<file path="src/rtl/seq_alu_if.sv">
// Operand/result handshake bundle between the calculator front end and seq_alu.
interface seq_alu_if #(
   parameter int unsigned INBITS = 8
);
   logic              in_valid;
   logic              in_ready;
   logic [INBITS-1:0] in_A;
   logic [INBITS-1:0] in_B;
   logic [3:0]        Sel;
   logic              out_valid;
   logic              out_ready;
   logic [INBITS-1:0] Out;
   logic [INBITS-1:0] Out_hi;
   logic [4:0]        Flag;

   modport master (
      output in_valid, in_A, in_B, Sel, out_ready,
      input  in_ready, out_valid, Out, Out_hi, Flag
   );

   modport slave (
      input  in_valid, in_A, in_B, Sel, out_ready,
      output in_ready, out_valid, Out, Out_hi, Flag
   );
endinterface

</file>
<file path="src/rtl/seq_alu.sv">
// Multi-cycle calculator ALU: single-cycle logic/arith/shift ops, iterative
// shift-add multiply and restoring divide, registered results and flags.
module seq_alu #(
   parameter int unsigned INBITS = 8
) (
   input logic      clk,
   input logic      rst_n,
   seq_alu_if.slave alu_io
);
   localparam int unsigned CntW = $clog2(INBITS);

   localparam logic [3:0] OpAdd  = 4'h0;
   localparam logic [3:0] OpSub  = 4'h1;
   localparam logic [3:0] OpMul  = 4'h2;
   localparam logic [3:0] OpDiv  = 4'h3;
   localparam logic [3:0] OpShl  = 4'h4;
   localparam logic [3:0] OpShr  = 4'h5;
   localparam logic [3:0] OpAnd  = 4'h6;
   localparam logic [3:0] OpOr   = 4'h7;
   localparam logic [3:0] OpXor  = 4'h8;
   localparam logic [3:0] OpXnor = 4'h9;
   localparam logic [3:0] OpNand = 4'hA;
   localparam logic [3:0] OpNor  = 4'hB;
   localparam logic [3:0] OpAdc  = 4'hC;
   localparam logic [3:0] OpSbb  = 4'hD;

   typedef enum logic [1:0] {StIdle, StMul, StDiv, StDone} state_e;

   state_e            state_q;
   logic [INBITS-1:0] a_q, b_q, out_q, out_hi_q;
   logic [4:0]        flag_q;
   logic              c_q, out_valid_q;
   logic [CntW-1:0]   cnt_q;

   logic              cin;
   logic [INBITS:0]   sum_w, diff_w, shl_w, shr_w;
   logic [INBITS-1:0] sc_out, sc_hi;
   logic [4:0]        sc_flag;
   logic              sc_c_d;

   always_comb begin
      cin     = ((alu_io.Sel == OpAdc) || (alu_io.Sel == OpSbb)) ? c_q : 1'b0;
      sum_w   = {1'b0, alu_io.in_A} + {1'b0, alu_io.in_B} + {{INBITS{1'b0}}, cin};
      diff_w  = {1'b0, alu_io.in_A} - {1'b0, alu_io.in_B} - {{INBITS{1'b0}}, cin};
      // Extra guard bit catches the last bit shifted out in either direction.
      shl_w   = {1'b0, alu_io.in_A} << alu_io.in_B;
      shr_w   = {alu_io.in_A, 1'b0} >> alu_io.in_B;
      sc_out  = '0;
      sc_hi   = '0;
      sc_flag = '0;
      sc_c_d  = c_q;
      case (alu_io.Sel)
         OpAdd, OpAdc: begin
            sc_out     = sum_w[INBITS-1:0];
            sc_flag[1] = sum_w[INBITS];
            sc_c_d     = sum_w[INBITS];
         end
         OpSub, OpSbb: begin
            sc_out     = diff_w[INBITS-1:0];
            sc_flag[3] = diff_w[INBITS];
            sc_c_d     = diff_w[INBITS];
         end
         OpDiv: begin
            // Only reached for a zero divisor; nonzero divisors iterate.
            sc_out     = '1;
            sc_hi      = alu_io.in_A;
            sc_flag[4] = 1'b1;
         end
         OpShl: begin
            sc_out     = shl_w[INBITS-1:0];
            sc_flag[1] = shl_w[INBITS];
         end
         OpShr: begin
            sc_out     = shr_w[INBITS:1];
            sc_flag[1] = shr_w[0];
         end
         OpAnd:   sc_out = alu_io.in_A & alu_io.in_B;
         OpOr:    sc_out = alu_io.in_A | alu_io.in_B;
         OpXor:   sc_out = alu_io.in_A ^ alu_io.in_B;
         OpXnor:  sc_out = ~(alu_io.in_A ^ alu_io.in_B);
         OpNand:  sc_out = ~(alu_io.in_A & alu_io.in_B);
         OpNor:   sc_out = ~(alu_io.in_A | alu_io.in_B);
         default: ;
      endcase
      if (alu_io.Sel <= OpSbb) begin
         sc_flag[0] = (sc_out == '0) && (sc_hi == '0);
      end
   end

   logic [INBITS:0]   mul_sum, rem_sh, trial;
   logic [INBITS-1:0] it_hi, it_lo;

   // Out_hi/Out double as the product or remainder/quotient work registers.
   always_comb begin
      mul_sum = {1'b0, out_hi_q} + (out_q[0] ? {1'b0, a_q} : {(INBITS + 1){1'b0}});
      rem_sh  = {out_hi_q, out_q[INBITS-1]};
      trial   = rem_sh - {1'b0, b_q};
      if (state_q == StMul) begin
         it_hi = mul_sum[INBITS:1];
         it_lo = {mul_sum[0], out_q[INBITS-1:1]};
      end else if (trial[INBITS]) begin
         it_hi = rem_sh[INBITS-1:0];
         it_lo = {out_q[INBITS-2:0], 1'b0};
      end else begin
         it_hi = trial[INBITS-1:0];
         it_lo = {out_q[INBITS-2:0], 1'b1};
      end
   end

   always_ff @(posedge clk or negedge rst_n) begin
      if (!rst_n) begin
         state_q     <= StIdle;
         a_q         <= '0;
         b_q         <= '0;
         out_q       <= '0;
         out_hi_q    <= '0;
         flag_q      <= '0;
         c_q         <= 1'b0;
         out_valid_q <= 1'b0;
         cnt_q       <= '0;
      end else begin
         unique case (state_q)
            StIdle: begin
               if (alu_io.in_valid) begin
                  a_q   <= alu_io.in_A;
                  b_q   <= alu_io.in_B;
                  cnt_q <= '0;
                  if (alu_io.Sel == OpMul) begin
                     out_hi_q <= '0;
                     out_q    <= alu_io.in_B;
                     state_q  <= StMul;
                  end else if ((alu_io.Sel == OpDiv) && (alu_io.in_B != '0)) begin
                     out_hi_q <= '0;
                     out_q    <= alu_io.in_A;
                     state_q  <= StDiv;
                  end else begin
                     out_q       <= sc_out;
                     out_hi_q    <= sc_hi;
                     flag_q      <= sc_flag;
                     c_q         <= sc_c_d;
                     out_valid_q <= 1'b1;
                     state_q     <= StDone;
                  end
               end
            end
            StMul, StDiv: begin
               out_hi_q <= it_hi;
               out_q    <= it_lo;
               cnt_q    <= cnt_q + 1'b1;
               if (cnt_q == CntW'(INBITS - 1)) begin
                  flag_q      <= {1'b0,
                                  (state_q == StDiv) && (a_q < b_q),
                                  (state_q == StMul) && (it_hi != '0),
                                  1'b0,
                                  (it_hi == '0) && (it_lo == '0)};
                  out_valid_q <= 1'b1;
                  state_q     <= StDone;
               end
            end
            StDone: begin
               if (alu_io.out_ready) begin
                  out_valid_q <= 1'b0;
                  state_q     <= StIdle;
               end
            end
            default: state_q <= StIdle;
         endcase
      end
   end

   assign alu_io.in_ready  = (state_q == StIdle);
   assign alu_io.out_valid = out_valid_q;
   assign alu_io.Out       = out_q;
   assign alu_io.Out_hi    = out_hi_q;
   assign alu_io.Flag      = flag_q;
endmodule

</file>
<file path="src/flat_wrapper.sv">
// flat-port wrapper written by rule: the top's interface ports become plain ports
module seq_alu_flat 
#(
   parameter int unsigned INBITS = 8
)
  (clk, rst_n, alu_io_in_valid, alu_io_in_A, alu_io_in_B, alu_io_Sel, alu_io_out_ready, alu_io_in_ready, alu_io_out_valid, alu_io_Out, alu_io_Out_hi, alu_io_Flag);
  seq_alu_if #(.INBITS(INBITS)) alu_io_i ();
  input logic clk;
  input logic rst_n;
  input wire logic [$bits(alu_io_i.in_valid)-1:0] alu_io_in_valid;
  input wire logic [$bits(alu_io_i.in_A)-1:0] alu_io_in_A;
  input wire logic [$bits(alu_io_i.in_B)-1:0] alu_io_in_B;
  input wire logic [$bits(alu_io_i.Sel)-1:0] alu_io_Sel;
  input wire logic [$bits(alu_io_i.out_ready)-1:0] alu_io_out_ready;
  output wire logic [$bits(alu_io_i.in_ready)-1:0] alu_io_in_ready;
  output wire logic [$bits(alu_io_i.out_valid)-1:0] alu_io_out_valid;
  output wire logic [$bits(alu_io_i.Out)-1:0] alu_io_Out;
  output wire logic [$bits(alu_io_i.Out_hi)-1:0] alu_io_Out_hi;
  output wire logic [$bits(alu_io_i.Flag)-1:0] alu_io_Flag;
  assign alu_io_i.in_valid = alu_io_in_valid;
  assign alu_io_i.in_A = alu_io_in_A;
  assign alu_io_i.in_B = alu_io_in_B;
  assign alu_io_i.Sel = alu_io_Sel;
  assign alu_io_i.out_ready = alu_io_out_ready;
  assign alu_io_in_ready = alu_io_i.in_ready;
  assign alu_io_out_valid = alu_io_i.out_valid;
  assign alu_io_Out = alu_io_i.Out;
  assign alu_io_Out_hi = alu_io_i.Out_hi;
  assign alu_io_Flag = alu_io_i.Flag;
  seq_alu #(.INBITS(INBITS)) u_core (.clk(clk), .rst_n(rst_n), .alu_io(alu_io_i));
endmodule
</file>
<file path="config.mk">
export PLATFORM = ihp-sg13g2
export DESIGN_NAME = seq_alu_flat
export DESIGN_NICKNAME = d
export VERILOG_FILES = /design/src/rtl/seq_alu_if.sv /design/src/rtl/seq_alu.sv /design/src/flat_wrapper.sv
export SDC_FILE = /design/constraint.sdc
export NUM_CORES = 1
export LEC_CHECK = 0
export ABC_AREA = 1
export BUFFER_PORTS_ARGS = -buffer_cell sg13g2_buf_2
export CAP_MARGIN = 40
export CORE_ASPECT_RATIO = 1.75
export CORE_MARGIN = 22
export CORE_UTILIZATION = 30
export CTS_CLUSTER_SIZE = 8
export DETAILED_ROUTE_END_ITERATION = 6
export GPL_TIMING_DRIVEN = 0
export PLACE_DENSITY = 0.55
export SETUP_SLACK_MARGIN = 0.5
export SYNTH_ARGS = -nofsm -noshare
export SYNTH_HDL_FRONTEND = slang
export SYNTH_SLANG_ARGS = --single-unit
</file>
<file path="constraint.sdc">
create_clock -name clk -period 2.3 [get_ports clk]
set_input_delay 0 -clock clk [delete_from_list [all_inputs] [get_ports clk]]
set_output_delay 0 -clock clk [all_outputs]
set_load 0.01 [all_outputs]
</file>
Yosys cells after proc, flatten, opt, wreduce, memory -nomap -nowiden. Cells that the tools add are included.

Register bits: 44. Output and inout bits: 23. Logic and storage cells: 115.

Shift operators: 2. Equality and inequality tests: 22. Reduce and logical (&&, ||, !) cells: 25. Add/subtract/negate cells: 7. $lt $le $gt $ge: 2. Bitwise gates (word level): 8. Multiplexer cells: 40.

Operators by type and width (number): 2-to-1 mux 8 bit (11); case mux 8 bit (11 select lines) (1); logical NOT 8 bit (4); case mux 8 bit (2 select lines) (2); equality test 4 bit, second input constant (6); NOT 8 bit (3); 2-to-1 mux 5 bit (4); equality test 4 x 3 -> 1 bit, second input constant (4); nonzero test 8 bit (2); AND reduction 5 bit (3); 2-to-1 mux 1 bit (11); case mux 5 bit (2 select lines) (1); adder 8 x 8 -> 9 bit (1); adder 8 x 9 -> 9 bit (1); adder 9 x 1 -> 9 bit (1); << shifter 8 x 8 -> 9 bit (1); >> shifter 9 x 8 -> 9 bit (1); subtractor 8 x 8 -> 9 bit (1); subtractor 9 x 1 -> 9 bit (1); subtractor 9 x 8 -> 9 bit (1); bitwise AND 8 bit (1); equality test 4 x 2 -> 1 bit, second input constant (2); less-than comparator 8 bit (1); 2-to-1 mux 2 bit (4); other kinds (24) (38).

Logic depth before layout (Yosys ltp). Gate-level depths: netlist (run 1).

Word-level depth: 12. Depth in mapped cells: 24.

Worst setup path before layout (run 1). Ideal clock, no wire load.

Path kind: reg2reg. Start point: reg u_core.out_q[7] (netlist: u_core.alu_io.Out[7]). End point: reg u_core.flag_q[0] (netlist: u_core.alu_io.Flag[0]). Setup time: 0.123 ns. Stages on the path, launching flop included: 21. Period minus slack after synthesis: 1.728 ns. Path buffers: 1. Path slack: 0.572 ns. Data required time: 2.177 ns. Arrival: 1.605 ns. Cells stage by stage: dfrbpq_1 -> nor2_2 -> o21ai_1 -> nand2_2 -> nand2_2 -> nand2_2 -> nand2_2 -> nand2_2 -> nand2_2 -> nand2_2 -> nand3_1 -> nand3_1 -> nand3_1 -> buf_2 -> nand2_2 -> a21oi_1 -> nand2_2 -> nand2_1 -> nor2b_2 -> nand3_1 -> a21oi_1.

Word-level cells in the longest chain between the ends: 7. Elaborated cells on any way between the ends: 10.

RTL lines: from (decl) (line seq_alu.sv:30) `logic [INBITS-1:0] a_q, b_q, out_q, out_hi_q;`; from (signal assigned) (line seq_alu.sv:130) `out_q <= alu_io.in_B;`; from (signal assigned) (line seq_alu.sv:134) `out_q <= alu_io.in_A;`; from (signal assigned) (line seq_alu.sv:137) `out_q <= sc_out;`; subtractor 9 x 8 -> 9 bit (line seq_alu.sv:97) `trial = rem_sh - {1'b0, b_q};`; 2-to-1 mux 8 bit or 2-to-1 mux 1 bit (tied branches) (line seq_alu.sv:101) `end else if (trial[INBITS]) begin`; 2-to-1 mux 8 bit (line seq_alu.sv:98) `if (state_q == StMul) begin`; logical NOT 8 bit (line seq_alu.sv:155) `(it_hi == '0) && (it_lo == '0)};`; logical AND 1 bit (*) (line seq_alu.sv:155); 2-to-1 mux 5 bit (*) (line seq_alu.sv:150) `if (cnt_q == CntW'(INBITS - 1)) begin`; case mux 5 bit (2 select lines) (*) (line seq_alu.sv:122) `unique case (state_q)`; to (signal assigned) (line seq_alu.sv:139) `flag_q <= sc_flag;`; to (signal assigned) (line seq_alu.sv:151) `flag_q <= {1'b0,`; to (decl) (line seq_alu.sv:31) `logic [4:0] flag_q;`.

Every way passes the cells marked *; elsewhere a longest branch is shown, timed or not. The select of a mux whose other input is x is not followed. A chain may end at the register's enable or synchronous reset.

Final worst setup path (run 1). Same ends and word-level chain as after synthesis.

==> results of run 1 <==
## sequential cells by signal, indices dropped and copies added (netlist names)
register / count
u_core.cnt_q: 3
u_core.alu_io.Out_hi: 8
u_core.alu_io.Flag: 5
u_core.alu_io.out_valid: 1
u_core.state_q: 2
u_core.b_q: 8
u_core.alu_io.Out: 8
u_core.a_q: 8
u_core.c_q: 1
## metrics by stage
stage	hold WS (ns)	utilization, %	cell area, um^2	setup slack [ns]	TNS [ns]
final	0.0502	36.3	10300	0.0895	0
after global routing	0.0556	36.3	10300	-0.0562	-0.0834
after CTS	0.0616	35.4	10100	0.272	0
after detailed placement	0.241	32.2	9160	0.0697	0
after global placement	0.243	31.3	8920	0.0720	0
after floorplan	0.0970	-	8610	0.572	0
## cell usage after synthesis
cell	number
dfrbpq_1	44
a21oi_1	66
buf_8	2
and2_1	2
a21oi_2	3
or2_1	1
inv_2	4
nor3_1	11
and3_1	3
xor2_1	2
buf_2	8
nand3_1	60
nand2_1	156
xnor2_1	17
o21ai_1	90
nor2_1	87
inv_1	102
a21o_1	8
a221oi_1	9
buf_1	24
nor4_1	4
nand4_1	6
nand3b_1	3
nor3_2	2
nand2b_1	17
nor2_2	5
buf_4	2
nand2b_2	1
nor2b_1	18
nor2b_2	4
a22oi_1	26
inv_4	1
mux2_1	2
nand2_2	15
## power breakdown
| part | total [mW] | switching, mW | internal [mW] |
|---|---|---|---|
| combinational | 3.45 | 2.02 | 1.43 |
| clock | 0.514 | 0.220 | 0.293 |
| sequential | 1.77 | 0.224 | 1.55 |
## layout by cell type, fill, tap and decap left out, types with 30 or more instances in the layout
master and count:
nand2_1 141, o21ai_1 90, nand2_2 30, nor2_1 78, nand3_1 60, a21oi_1 60, buf_2 60, dfrbpq_1 39
inv_1 99, buf_1 133
## layout make-up
class                           instances  share of cell area (%)
Buffer                                 36                    3.28
Clock buffer                            9                    2.05
Clock inverter                          4                   0.211
Inverter                              107                    5.95
Multi-Input combinational cell        618                    55.0
Sequential cell                        44                    20.9
Timing Repair Buffer                  164                    12.6
## metal layers
| layer | up-vias | routed length, um |
|---|---|---|
| Metal1 | 3042 | - |
| Metal5 | - | 7 |
| Metal2 | 2840 | 15100 |
| Metal3 | 396 | 9030 |
| Metal4 | 4 | 4030 |
## worst min path at each step
stage	from	end	slack (ns)	cells after the start
finish	alu_io_in_B[6]	u_core.b_q[6]$_DFFE_PN0P_	0.05	3
global route	alu_io_in_B[6]	u_core.b_q[6]$_DFFE_PN0P_	0.06	3
detailed placement	u_core.alu_io.Out_hi[3]$_DFFE_PN0P_	alu_io_Out_hi[3]	0.24	1
global placement	u_core.alu_io.Out_hi[4]$_DFFE_PN0P_	alu_io_Out_hi[4]	0.24	1
floorplan	rst_n	u_core.a_q[0]$_DFFE_PN0P_	0.1	0
CTS	alu_io_in_A[1]	u_core.a_q[1]$_DFFE_PN0P_	0.06	3
## worst reg2reg max path, stage by stage, from the launching register on
cell and delay, ns:
dfrbpq_2 0.22, nor2_2 0.06, o21ai_1 0.12, buf_1 0.10, nand2_2 0.05, nand2_2 0.05, buf_1 0.07, buf_1 0.07
buf_1 0.08, buf_1 0.07, buf_1 0.07, buf_1 0.07, buf_1 0.08, buf_1 0.07, buf_1 0.07, buf_1 0.07
buf_1 0.07, xnor2_1 0.08, nand2_1 0.06, nor2b_2 0.09, nor2b_2 0.08, nand2_2 0.06, nor2_2 0.10, nand3_1 0.12
a21oi_1 0.09
## repair_timing
action                                  CTS  global route
pin swaps                                17            26
gates resized for setup                  29            38
setup buffers                            81            16
endpoints found under the setup margin   20            21
## kinds of logic (layout without fill, tap and decap cells)
logic type,Yosys count,in the layout,synth area share (%)
AO/OA/AOI/OAI,202,202,22.9
XOR/XNOR,19,19,3.20
buffers and inverters,143,320,10.7
flip-flops,44,44,25.0
multiplexers,2,2,0.421
AND/OR/NAND/NOR,395,395,37.8
==> out/qor.csv, run 1 <==
stage,metric,value,unit
outcome,outcome,finished clean,
synthesis,syn-num-nets,829,
die,io_pins,47,
detailed_routing,wirelength,28200,um
sta,period_share,96.1,%
die,num_rows,59,
sta,hold_viol_final,0,
detailed_routing,vias,6282,
cells_and_area,fin_nets,1004,
critical_path,crit_arrival,2.26,ns
synthesis,syn_area,0.00861,mm^2
cells_and_area,fin_cells,982,
placed_design,io_buffers,34,
sta,max_freq,452,MHz
critical_path,ff2ff_path_depth,24,
cts,cts_made_buffers,9,
synthesis,ys_top_cells_by_area,"dfrbpq_1 25%, nand2_1 13%, o21ai_1 9.5%",
detailed_routing,drt-vias-per-instance,6.40,
placed_design,gp_congestion,0.535,
die,die_area,0.0461,mm^2
global_routing,metal4_usage,2.11,%
cts,clockBufferDepth,2,
die,die_y,268,um
cts,cts_tree,built,
global_routing,grt_pass1_wl,41700,um
run,max_cap_viol_count,0,
global_routing,grtUsageTotal,8.29,%
critical_path,critPathTopFamily,buffers and inverters,
power_and_ir_drop,total_power,5.74,mW
sta,drv_fanout,0,
cts,hold_buffers,0,
global_routing,grt-busiest-layer,Metal2,
critical_path,critPathLaunch,u_core.alu_io.Out[7]$_DFFE_PN0P_,
die,start_util,30.2,%
sta,skew,0.00480,ns
global_routing,antenna_found_initial,0,
critical_path,cp.required,2.35,ns
placed_design,dp_cells,872,
critical_path,critPathKind,flip-flop to flip-flop,
sta,setup_viol,0,
power_and_ir_drop,power.leakage,1150,nW
cts,clock-root-buffer,buf_8,
global_routing,grt_pass1_vias,5818,
critical_path,cpMostUsedCell,buf_1,
critical_path,setup.worst_path.end,u_core.alu_io.Flag[0]$_DFFE_PN0P_,
sta,max_slew_margin,74.3,%
critical_path,r2r-start,u_core.alu_io.Out[7]$_DFFE_PN0P_,
synthesis,synth_warnings,1,
critical_path,crit_fanout,2,
critical_path,worst-path-buf-inv,12,
synthesis,synth_top_area_share,25.0,%
die,taps,0,
cts,htree_levels,3,
cts,path_clk_slew,0.03,ns
cells_and_area,fillers,2016,
global_routing,overflow,0,
critical_path,worstPathCellList,nor2_2 > o21ai_1 > buf_1 > nand2_2 > nand2_2 > buf_1 > buf_1 > buf_1 > buf_1 > buf_1 > buf_1 > buf_1 > buf_1 > buf_1 > buf_1 > buf_1 > xnor2_1 > nand2_1 > nor2b_2 > nor2b_2 > nand2_2 > nor2_2 > nand3_1 > a21oi_1,
sta,rsz0062_at_grt,yes,
detailed_routing,drtIter0Drc,713,
cts,clk_latency,0.18,ns
sta,tightest_slew,0.645,ns
placed_design,hpwl,22500,um
sta,min_period,2.21,ns
detailed_routing,drc,0,
synthesis,seq_area_frac_synth,25.0,%
sta,slew_violations,0,
critical_path,r2r_end,u_core.alu_io.Flag[0]$_DFFE_PN0P_,
synthesis,synth_top_area_cell,dfrbpq_1,
detailed_routing,postRouteAntennaNets,0,
critical_path,start_kind,flip-flop,
cells_and_area,drive_gt1_share,16.2,%
cells_and_area,multi_input_area,0.00568,mm^2
die,die_w,172,um
cells_and_area,diodes,0,
critical_path,cp.depth,24,
synthesis,synth_seq_cells,44,
die,core_area,0.0285,mm^2
global_routing,metal2_usage,23.6,%
critical_path,end_kind,flip-flop,
critical_path,crit_slowest_cell,dfrbpq_2,
power_and_ir_drop,power_density,555,mW/mm^2
synthesis,ys_types,34,
cells_and_area,regArea,0.00216,mm^2
worst_hold_path,hold_path_class,input pin to flip-flop,
critical_path,max_stage_delay,0.22,ns
cts,clock_sinks,44,
cells_and_area,area_delta_synth_final,20.0,%
global_routing,grt_max_degree,9,
detailed_routing,drtPass1Iterations,4,
synthesis,avgSynthCellArea,10.7,um^2
critical_path,r2r_slack,0.09,ns
detailed_routing,wl_per_cell,28.7,um
global_routing,grtUsagemetal3,9.22,%
power_and_ir_drop,ir_drop,16.0,mV
synthesis,synthCells,805,
Power figures use the tool's default switching activity.
==> run 2: changes to the inputs <==
- REMOVE_ABC_BUFFERS: not set -> 1
- clock period: 2.3 -> 2.05 ns (I/O delays scaled with it)
==> run 2 against run 1 <==
Effect of this change:
- clock skew shrank 0.0025 ns
- the flow now finishes with violations (setup timing)
- combinational power increased by 14%
- count of clock-buffer cells in the layout unchanged
- first-iteration DRC count increased by 8.0%
- setup slack lost 0.28 ns
- core utilization grew 2.3 points
- power up 19%
- die area is the same
- sequential cell count did not move
- hold slack got worse by 0.028 ns
==> out/qor.csv, run 2 (same netlist as run 1, synthesis figures left out) <==
stage,metric,value,unit
global_routing,grt-busiest-layer,Metal2,
cells_and_area,fin_nets,1028,
sta,hold_viol_final,0,
cts,path_clk_slew,0.03,ns
critical_path,crit_slowest_cell,dfrbpq_2,
die,start_util,30.2,%
detailed_routing,wl_per_cell,28.3,um
cts,cts_tree,built,
die,die_w,172,um
cells_and_area,fin_cells,1006,
cells_and_area,diodes,0,
sta,setup_viol,4,
cells_and_area,regArea,0.00217,mm^2
power_and_ir_drop,power.leakage,1130,nW
global_routing,grtUsageTotal,8.29,%
detailed_routing,vias,6478,
placed_design,gp_congestion,0.501,
critical_path,start_kind,flip-flop,
power_and_ir_drop,ir_drop,7.28,mV
critical_path,crit_fanout,2,
global_routing,metal4_usage,1.68,%
cells_and_area,fillers,1967,
sta,max_slew_margin,83.9,%
die,taps,0,
cts,clock-root-buffer,buf_8,
cts,htree_levels,3,
worst_hold_path,hold_path_class,input pin to flip-flop,
detailed_routing,drtIter0Drc,770,
placed_design,hpwl,21500,um
sta,rsz0062_at_grt,yes,
cts,clockBufferDepth,2,
die,die_y,268,um
sta,fin_tns_setup,-0.371,ns
placed_design,dp_worst_setup_slack,-0.385,ns
detailed_routing,wl_metal2,15400,um
sta,max_freq,446,MHz
sta,skew,0.00233,ns
critical_path,end_kind,flip-flop,
critical_path,r2r_slack,-0.19,ns
cells_and_area,mostFrequentLayoutCells,"138 x buf_1, 119 x nand2_1, 95 x inv_1",
detailed_routing,drtPass1Iterations,5,
sta,drv_fanout,0,
global_routing,grt_max_degree,9,
cells_and_area,stdcell_area,0.0110,mm^2
placed_design,dpl_cell_area,0.00903,mm^2
cells_and_area,drive_gt1_share,22.3,%
detailed_routing,wl_metal4,3810,um
cells_and_area,area_delta_synth_final,27.7,%
sta,finalWorstSetupSlack,-0.191,ns
detailed_routing,postRouteAntennaNets,0,
run,max_cap_viol_count,0,
sta,tightest_slew,0.404,ns
die,num_rows,59,
power_and_ir_drop,power_density,622,mW/mm^2
global_routing,grt_pass1_wl,42000,um
cts,clk_latency,0.21,ns
critical_path,worstPathCellList,nor2_2 > o21ai_1 > buf_1 > buf_1 > buf_1 > buf_2 > buf_1 > buf_1 > buf_1 > buf_1 > buf_1 > buf_1 > buf_1 > buf_1 > buf_2 > xnor2_1 > nand2_1 > nor2b_2 > nor2b_2 > nand2_2 > nor2b_2 > nand3_1 > a21oi_1,
detailed_routing,wirelength,28500,um
outcome,outcome,"finished, violations left",
die,die_area,0.0461,mm^2
detailed_routing,wl_metal3,9320,um
global_routing,metal2_usage,24.1,%
sta,period_share,109,%
detailed_routing,drt-vias-per-instance,6.44,
die,io_pins,47,
critical_path,crit_arrival,2.33,ns
critical_path,cpMostUsedCell,buf_1,
global_routing,antenna_found_initial,0,
placed_design,dp_cells,860,
die,core_area,0.0285,mm^2
outcome,violations,setup timing,
sta,slew_violations,0,
critical_path,critPathTopFamily,buffers and inverters,
cts,cts_made_buffers,9,
critical_path,critPathKind,flip-flop to flip-flop,
global_routing,overflow,0,
cts,clock_sinks,44,
cells_and_area,multi_input_area,0.00585,mm^2
sta,min_period,2.24,ns
detailed_routing,drc,0,
placed_design,io_buffers,46,
cells_and_area,final_common_cell,buf_1,
global_routing,grtUsagemetal3,9.16,%
critical_path,cp.required,2.14,ns
critical_path,max_stage_delay,0.21,ns
critical_path,worst-path-buf-inv,13,
global_routing,grt_pass1_vias,5862,
run 2: cell types whose count changed in the layout (fill, tap and decap cells not counted), moves of 4 or more:
| cell | previous run | this run |
|---|---|---|
| nand2_1 | 141 | 119 |
| buf_1 | 133 | 138 |
| buf_4 | 4 | 10 |
| inv_1 | 99 | 95 |
| buf_2 | 60 | 70 |
| nor2_2 | 14 | 20 |
| a21oi_1 | 60 | 52 |
| buf_8 | 12 | 5 |
| a21oi_2 | 9 | 17 |
| nor2_1 | 78 | 72 |
| nand2_2 | 30 | 52 |
| buf_16 | 0 | 9 |
run 2: layout make-up:
type                            instances  share of cell area, %
Clock buffer                            9                   3.51
Clock inverter                          4                  0.198
Inverter                              107                   5.76
Multi-Input combinational cell        618                   53.2
Sequential cell                        44                   19.7
Timing Repair Buffer                  224                   17.6
run 2: metal layers:
layer	vias to the layer above	part of all wire (%)
Metal4	2	13
Metal3	401	33
Metal5	-	0.039
Metal1	3096	-
Metal2	2979	54
run 2: what timing repair did:
item                                    in CTS  in global routing
endpoints found under the hold margin        1                  0
setup buffers                              103                 29
hold buffers                                 1                  0
resized for setup                           68                 76
endpoints found under the setup margin      23                 23
cloned                                       0                  0
pin swaps                                   25                 39
run 2: worst min-delay path, stage by stage:
cell	delay (ns)
buf_2	0.09
inv_2	0.05
o21ai_1	0.06
run 2: metrics by stage:
step	hold WS, ns	power, mW	utilization (%)
3_5_place_dp	0.233	4.85	31.7
4_1_cts	0.0220	6.41	37.0
5_1_grt	0.0153	7.29	38.6
3_3_place_gp	0.246	4.72	30.6
2_1_floorplan	0.0970	3.85	-
6_report	0.0223	6.84	38.6
run 2: power breakdown:
part	switching, mW	internal, mW
clock network	0.298	0.604
logic	2.32	1.63
registers	0.252	1.74
total	2.87	3.97
run 2: final timing paths:
kind                                                     endpoint                              from  cells past startpoint
min in group asynchronous               u_core.b_q[4]$_DFFE_PN0P_                             rst_n                      2
worst min register to register          u_core.a_q[0]$_DFFE_PN0P_         u_core.a_q[0]$_DFFE_PN0P_                      2
worst min-delay path                    u_core.b_q[5]$_DFFE_PN0P_                    alu_io_in_B[5]                      3
max in group asynchronous       u_core.alu_io.Flag[3]$_DFFE_PN0P_                             rst_n                      5
worst max register to register  u_core.alu_io.Flag[0]$_DFFE_PN0P_  u_core.alu_io.Out[7]$_DFFE_PN0P_                     23
worst max-delay path            u_core.alu_io.Flag[0]$_DFFE_PN0P_  u_core.alu_io.Out[7]$_DFFE_PN0P_                     23
==> run 3: changes to the inputs <==
- CAP_MARGIN: 40 -> 10
- CTS_BUF_LIST: not set -> sg13g2_buf_4 sg13g2_buf_8 sg13g2_buf_16
- clock period: 2.05 -> 2.7 ns (I/O delays scaled with it)
==> run 3 against run 2 <==
Effect of this change:
- the flow now finishes without violations
- highest routed layer unchanged
- setup slack better by 0.78 ns
- core utilization shrank 4.6 points
- hold slack improved by 0.017 ns
- critical path type unchanged
- count of clock-buffer cells in the layout is the same
- clock power is 25% lower
- sequential cell count is the same
- critical path depth decreased by 2
- largest cell class unchanged
- die area unchanged
- cell count shrank 12%
- register-to-register slack gained 0.78 ns
==> out/qor.csv, run 3 (same netlist as run 1, synthesis figures left out) <==
stage,metric,value,unit
sta,max_slew_margin,74.7,%
critical_path,end_kind,flip-flop,
sta,tightest_slew,0.634,ns
cts,clk_latency,0.21,ns
sta,skew,0.00257,ns
placed_design,gp_congestion,0.501,
worst_hold_path,hp-start,alu_io_in_A[0],
critical_path,crit_arrival,2.20,ns
cells_and_area,drive_gt1_share,13.2,%
critical_path,r2r-start,u_core.alu_io.Out[7]$_DFFE_PN0P_,
detailed_routing,vias,5884,
cells_and_area,diodes,0,
power_and_ir_drop,ir_drop,6.66,mV
global_routing,overflow,0,
critical_path,start_kind,flip-flop,
cts,cts_made_buffers,9,
sta,max_freq,474,MHz
detailed_routing,drtIter0Drc,574,
critical_path,crit_fanout,7,
sta,rsz0062_at_grt,yes,
cts,clockBufferDepth,2,
sta,drv_fanout,0,
sta,whs,0.0396,ns
cells_and_area,area_delta_synth_final,12.5,%
sta,period_share,78.2,%
cells_and_area,final_common_cell,nand2_1,
detailed_routing,wl_metal3,8770,um
critical_path,critPathLaunch,u_core.alu_io.Out[7]$_DFFE_PN0P_,
power_and_ir_drop,total_power,4.53,mW
placed_design,io_buffers,46,
die,die_y,268,um
cts,cts_tree,built,
cts,clock-root-buffer,buf_8,
detailed_routing,topRoutingLayerUsed,Metal5,
worst_hold_path,hold_path_class,input pin to flip-flop,
detailed_routing,drc,0,
placed_design,hpwl,21500,um
global_routing,grt_pass1_vias,5437,
sta,slew_violations,0,
cts,htree_levels,3,
power_and_ir_drop,power.leakage,1190,nW
sta,fin_tns_setup,0,ns
global_routing,grtUsageTotal,7.66,%
cells_and_area,mostFrequentLayoutCells,"147 x nand2_1, 106 x inv_1, 90 x o21ai_1",
sta,hold_viol_final,0,
detailed_routing,wirelength,25800,um
sta,min_period,2.11,ns
outcome,outcome,finished clean,
die,taps,0,
global_routing,grt_pass1_wl,38700,um
die,num_rows,59,
critical_path,critPathKind,flip-flop to flip-flop,
detailed_routing,drtPass1Iterations,4,
power_and_ir_drop,power_density,467,mW/mm^2
die,die_w,172,um
detailed_routing,wl_metal4,3240,um
critical_path,cp.required,2.79,ns
sta,setup_viol,0,
detailed_routing,postRouteAntennaNets,0,
run,max_cap_viol_count,0,
detailed_routing,drt-vias-per-instance,6.63,
die,die_area,0.0461,mm^2
cts,clock_sinks,44,
detailed_routing,wl_per_cell,29.1,um
cells_and_area,fin_nets,910,
die,core_area,0.0285,mm^2
die,io_pins,47,
global_routing,grt_max_degree,9,
die,start_util,30.2,%
cts,path_clk_slew,0.03,ns
global_routing,antenna_found_initial,0,
detailed_routing,wl_metal2,13800,um
## run 3: repair_timing
item	4_1_cts	5_1_grt
setup endpoints to repair	2	20
hold endpoints to repair	1	0
resized for setup	4	28
pin swaps	0	9
cloned	0	0
setup buffers	2	12
hold buffers	1	0
## run 3: worst paths after layout
kind	slack (ns)	endpoint	depth (start not counted)
max	0.59	u_core.alu_io.Flag[0]$_DFFE_PN0P_	21
min reg2reg	0.29	u_core.a_q[0]$_DFFE_PN0P_	2
min	0.04	u_core.a_q[0]$_DFFE_PN0P_	3
max reg2reg	0.59	u_core.alu_io.Flag[0]$_DFFE_PN0P_	21
max in group asynchronous	1.63	u_core.alu_io.Flag[3]$_DFFE_PN0P_	5
min in group asynchronous	0.35	u_core.b_q[4]$_DFFE_PN0P_	2
## run 3: layout make-up
class / instances / area, um^2
clock buffers: 9 / 386
flip-flops and latches: 44 / 2160
repair buffers: 106 / 925
fillers: 2041 / 18800
inverters: 107 / 599
clock inverters: 4 / 21.8
multi-input cells: 618 / 5600
## run 3: per-layer routing
metal,track usage (%),vias to the layer above
Metal5,0,-
Metal2,22.3,2687
Metal3,8.89,328
Metal4,1.04,2
Metal1,-,2867
## run 3: through the flow
stage          worst slack (ns)  instances  area [um^2]  utilization [%]
2_1_floorplan             0.907        769         8290                -
3_3_place_gp              0.220        815         8710             30.6
3_5_place_dp              0.265        860         9030             31.7
4_1_cts                   0.505        876         9490             33.3
5_1_grt                   0.415        888         9690             34.0
6_report                  0.589        888         9690             34.0
## run 3: critical path, cell delays in order, from the launching register on
cell      delay, ns
dfrbpq_2       0.23
nor2_2         0.10
o21ai_1        0.10
nand2_2        0.04
nand2_2        0.07
nand2_2        0.04
nand2_2        0.06
nand2_2        0.04
nand2_2        0.06
nand2_2        0.04
nand3_1        0.13
nand3_1        0.12
nand3_1        0.11
buf_4          0.12
nand2_2        0.09
nand2_1        0.07
nor2b_1        0.08
nor2b_2        0.09
nand2_2        0.07
nor2_2         0.11
nand3_1        0.12
a21oi_1        0.08
## run 3: power by group
part           total (mW)  internal [mW]  switching (mW)
Clock               0.681          0.459           0.221
Sequential           1.51           1.32           0.192
Combinational        2.34          0.900            1.44
Total                4.53           2.68            1.85
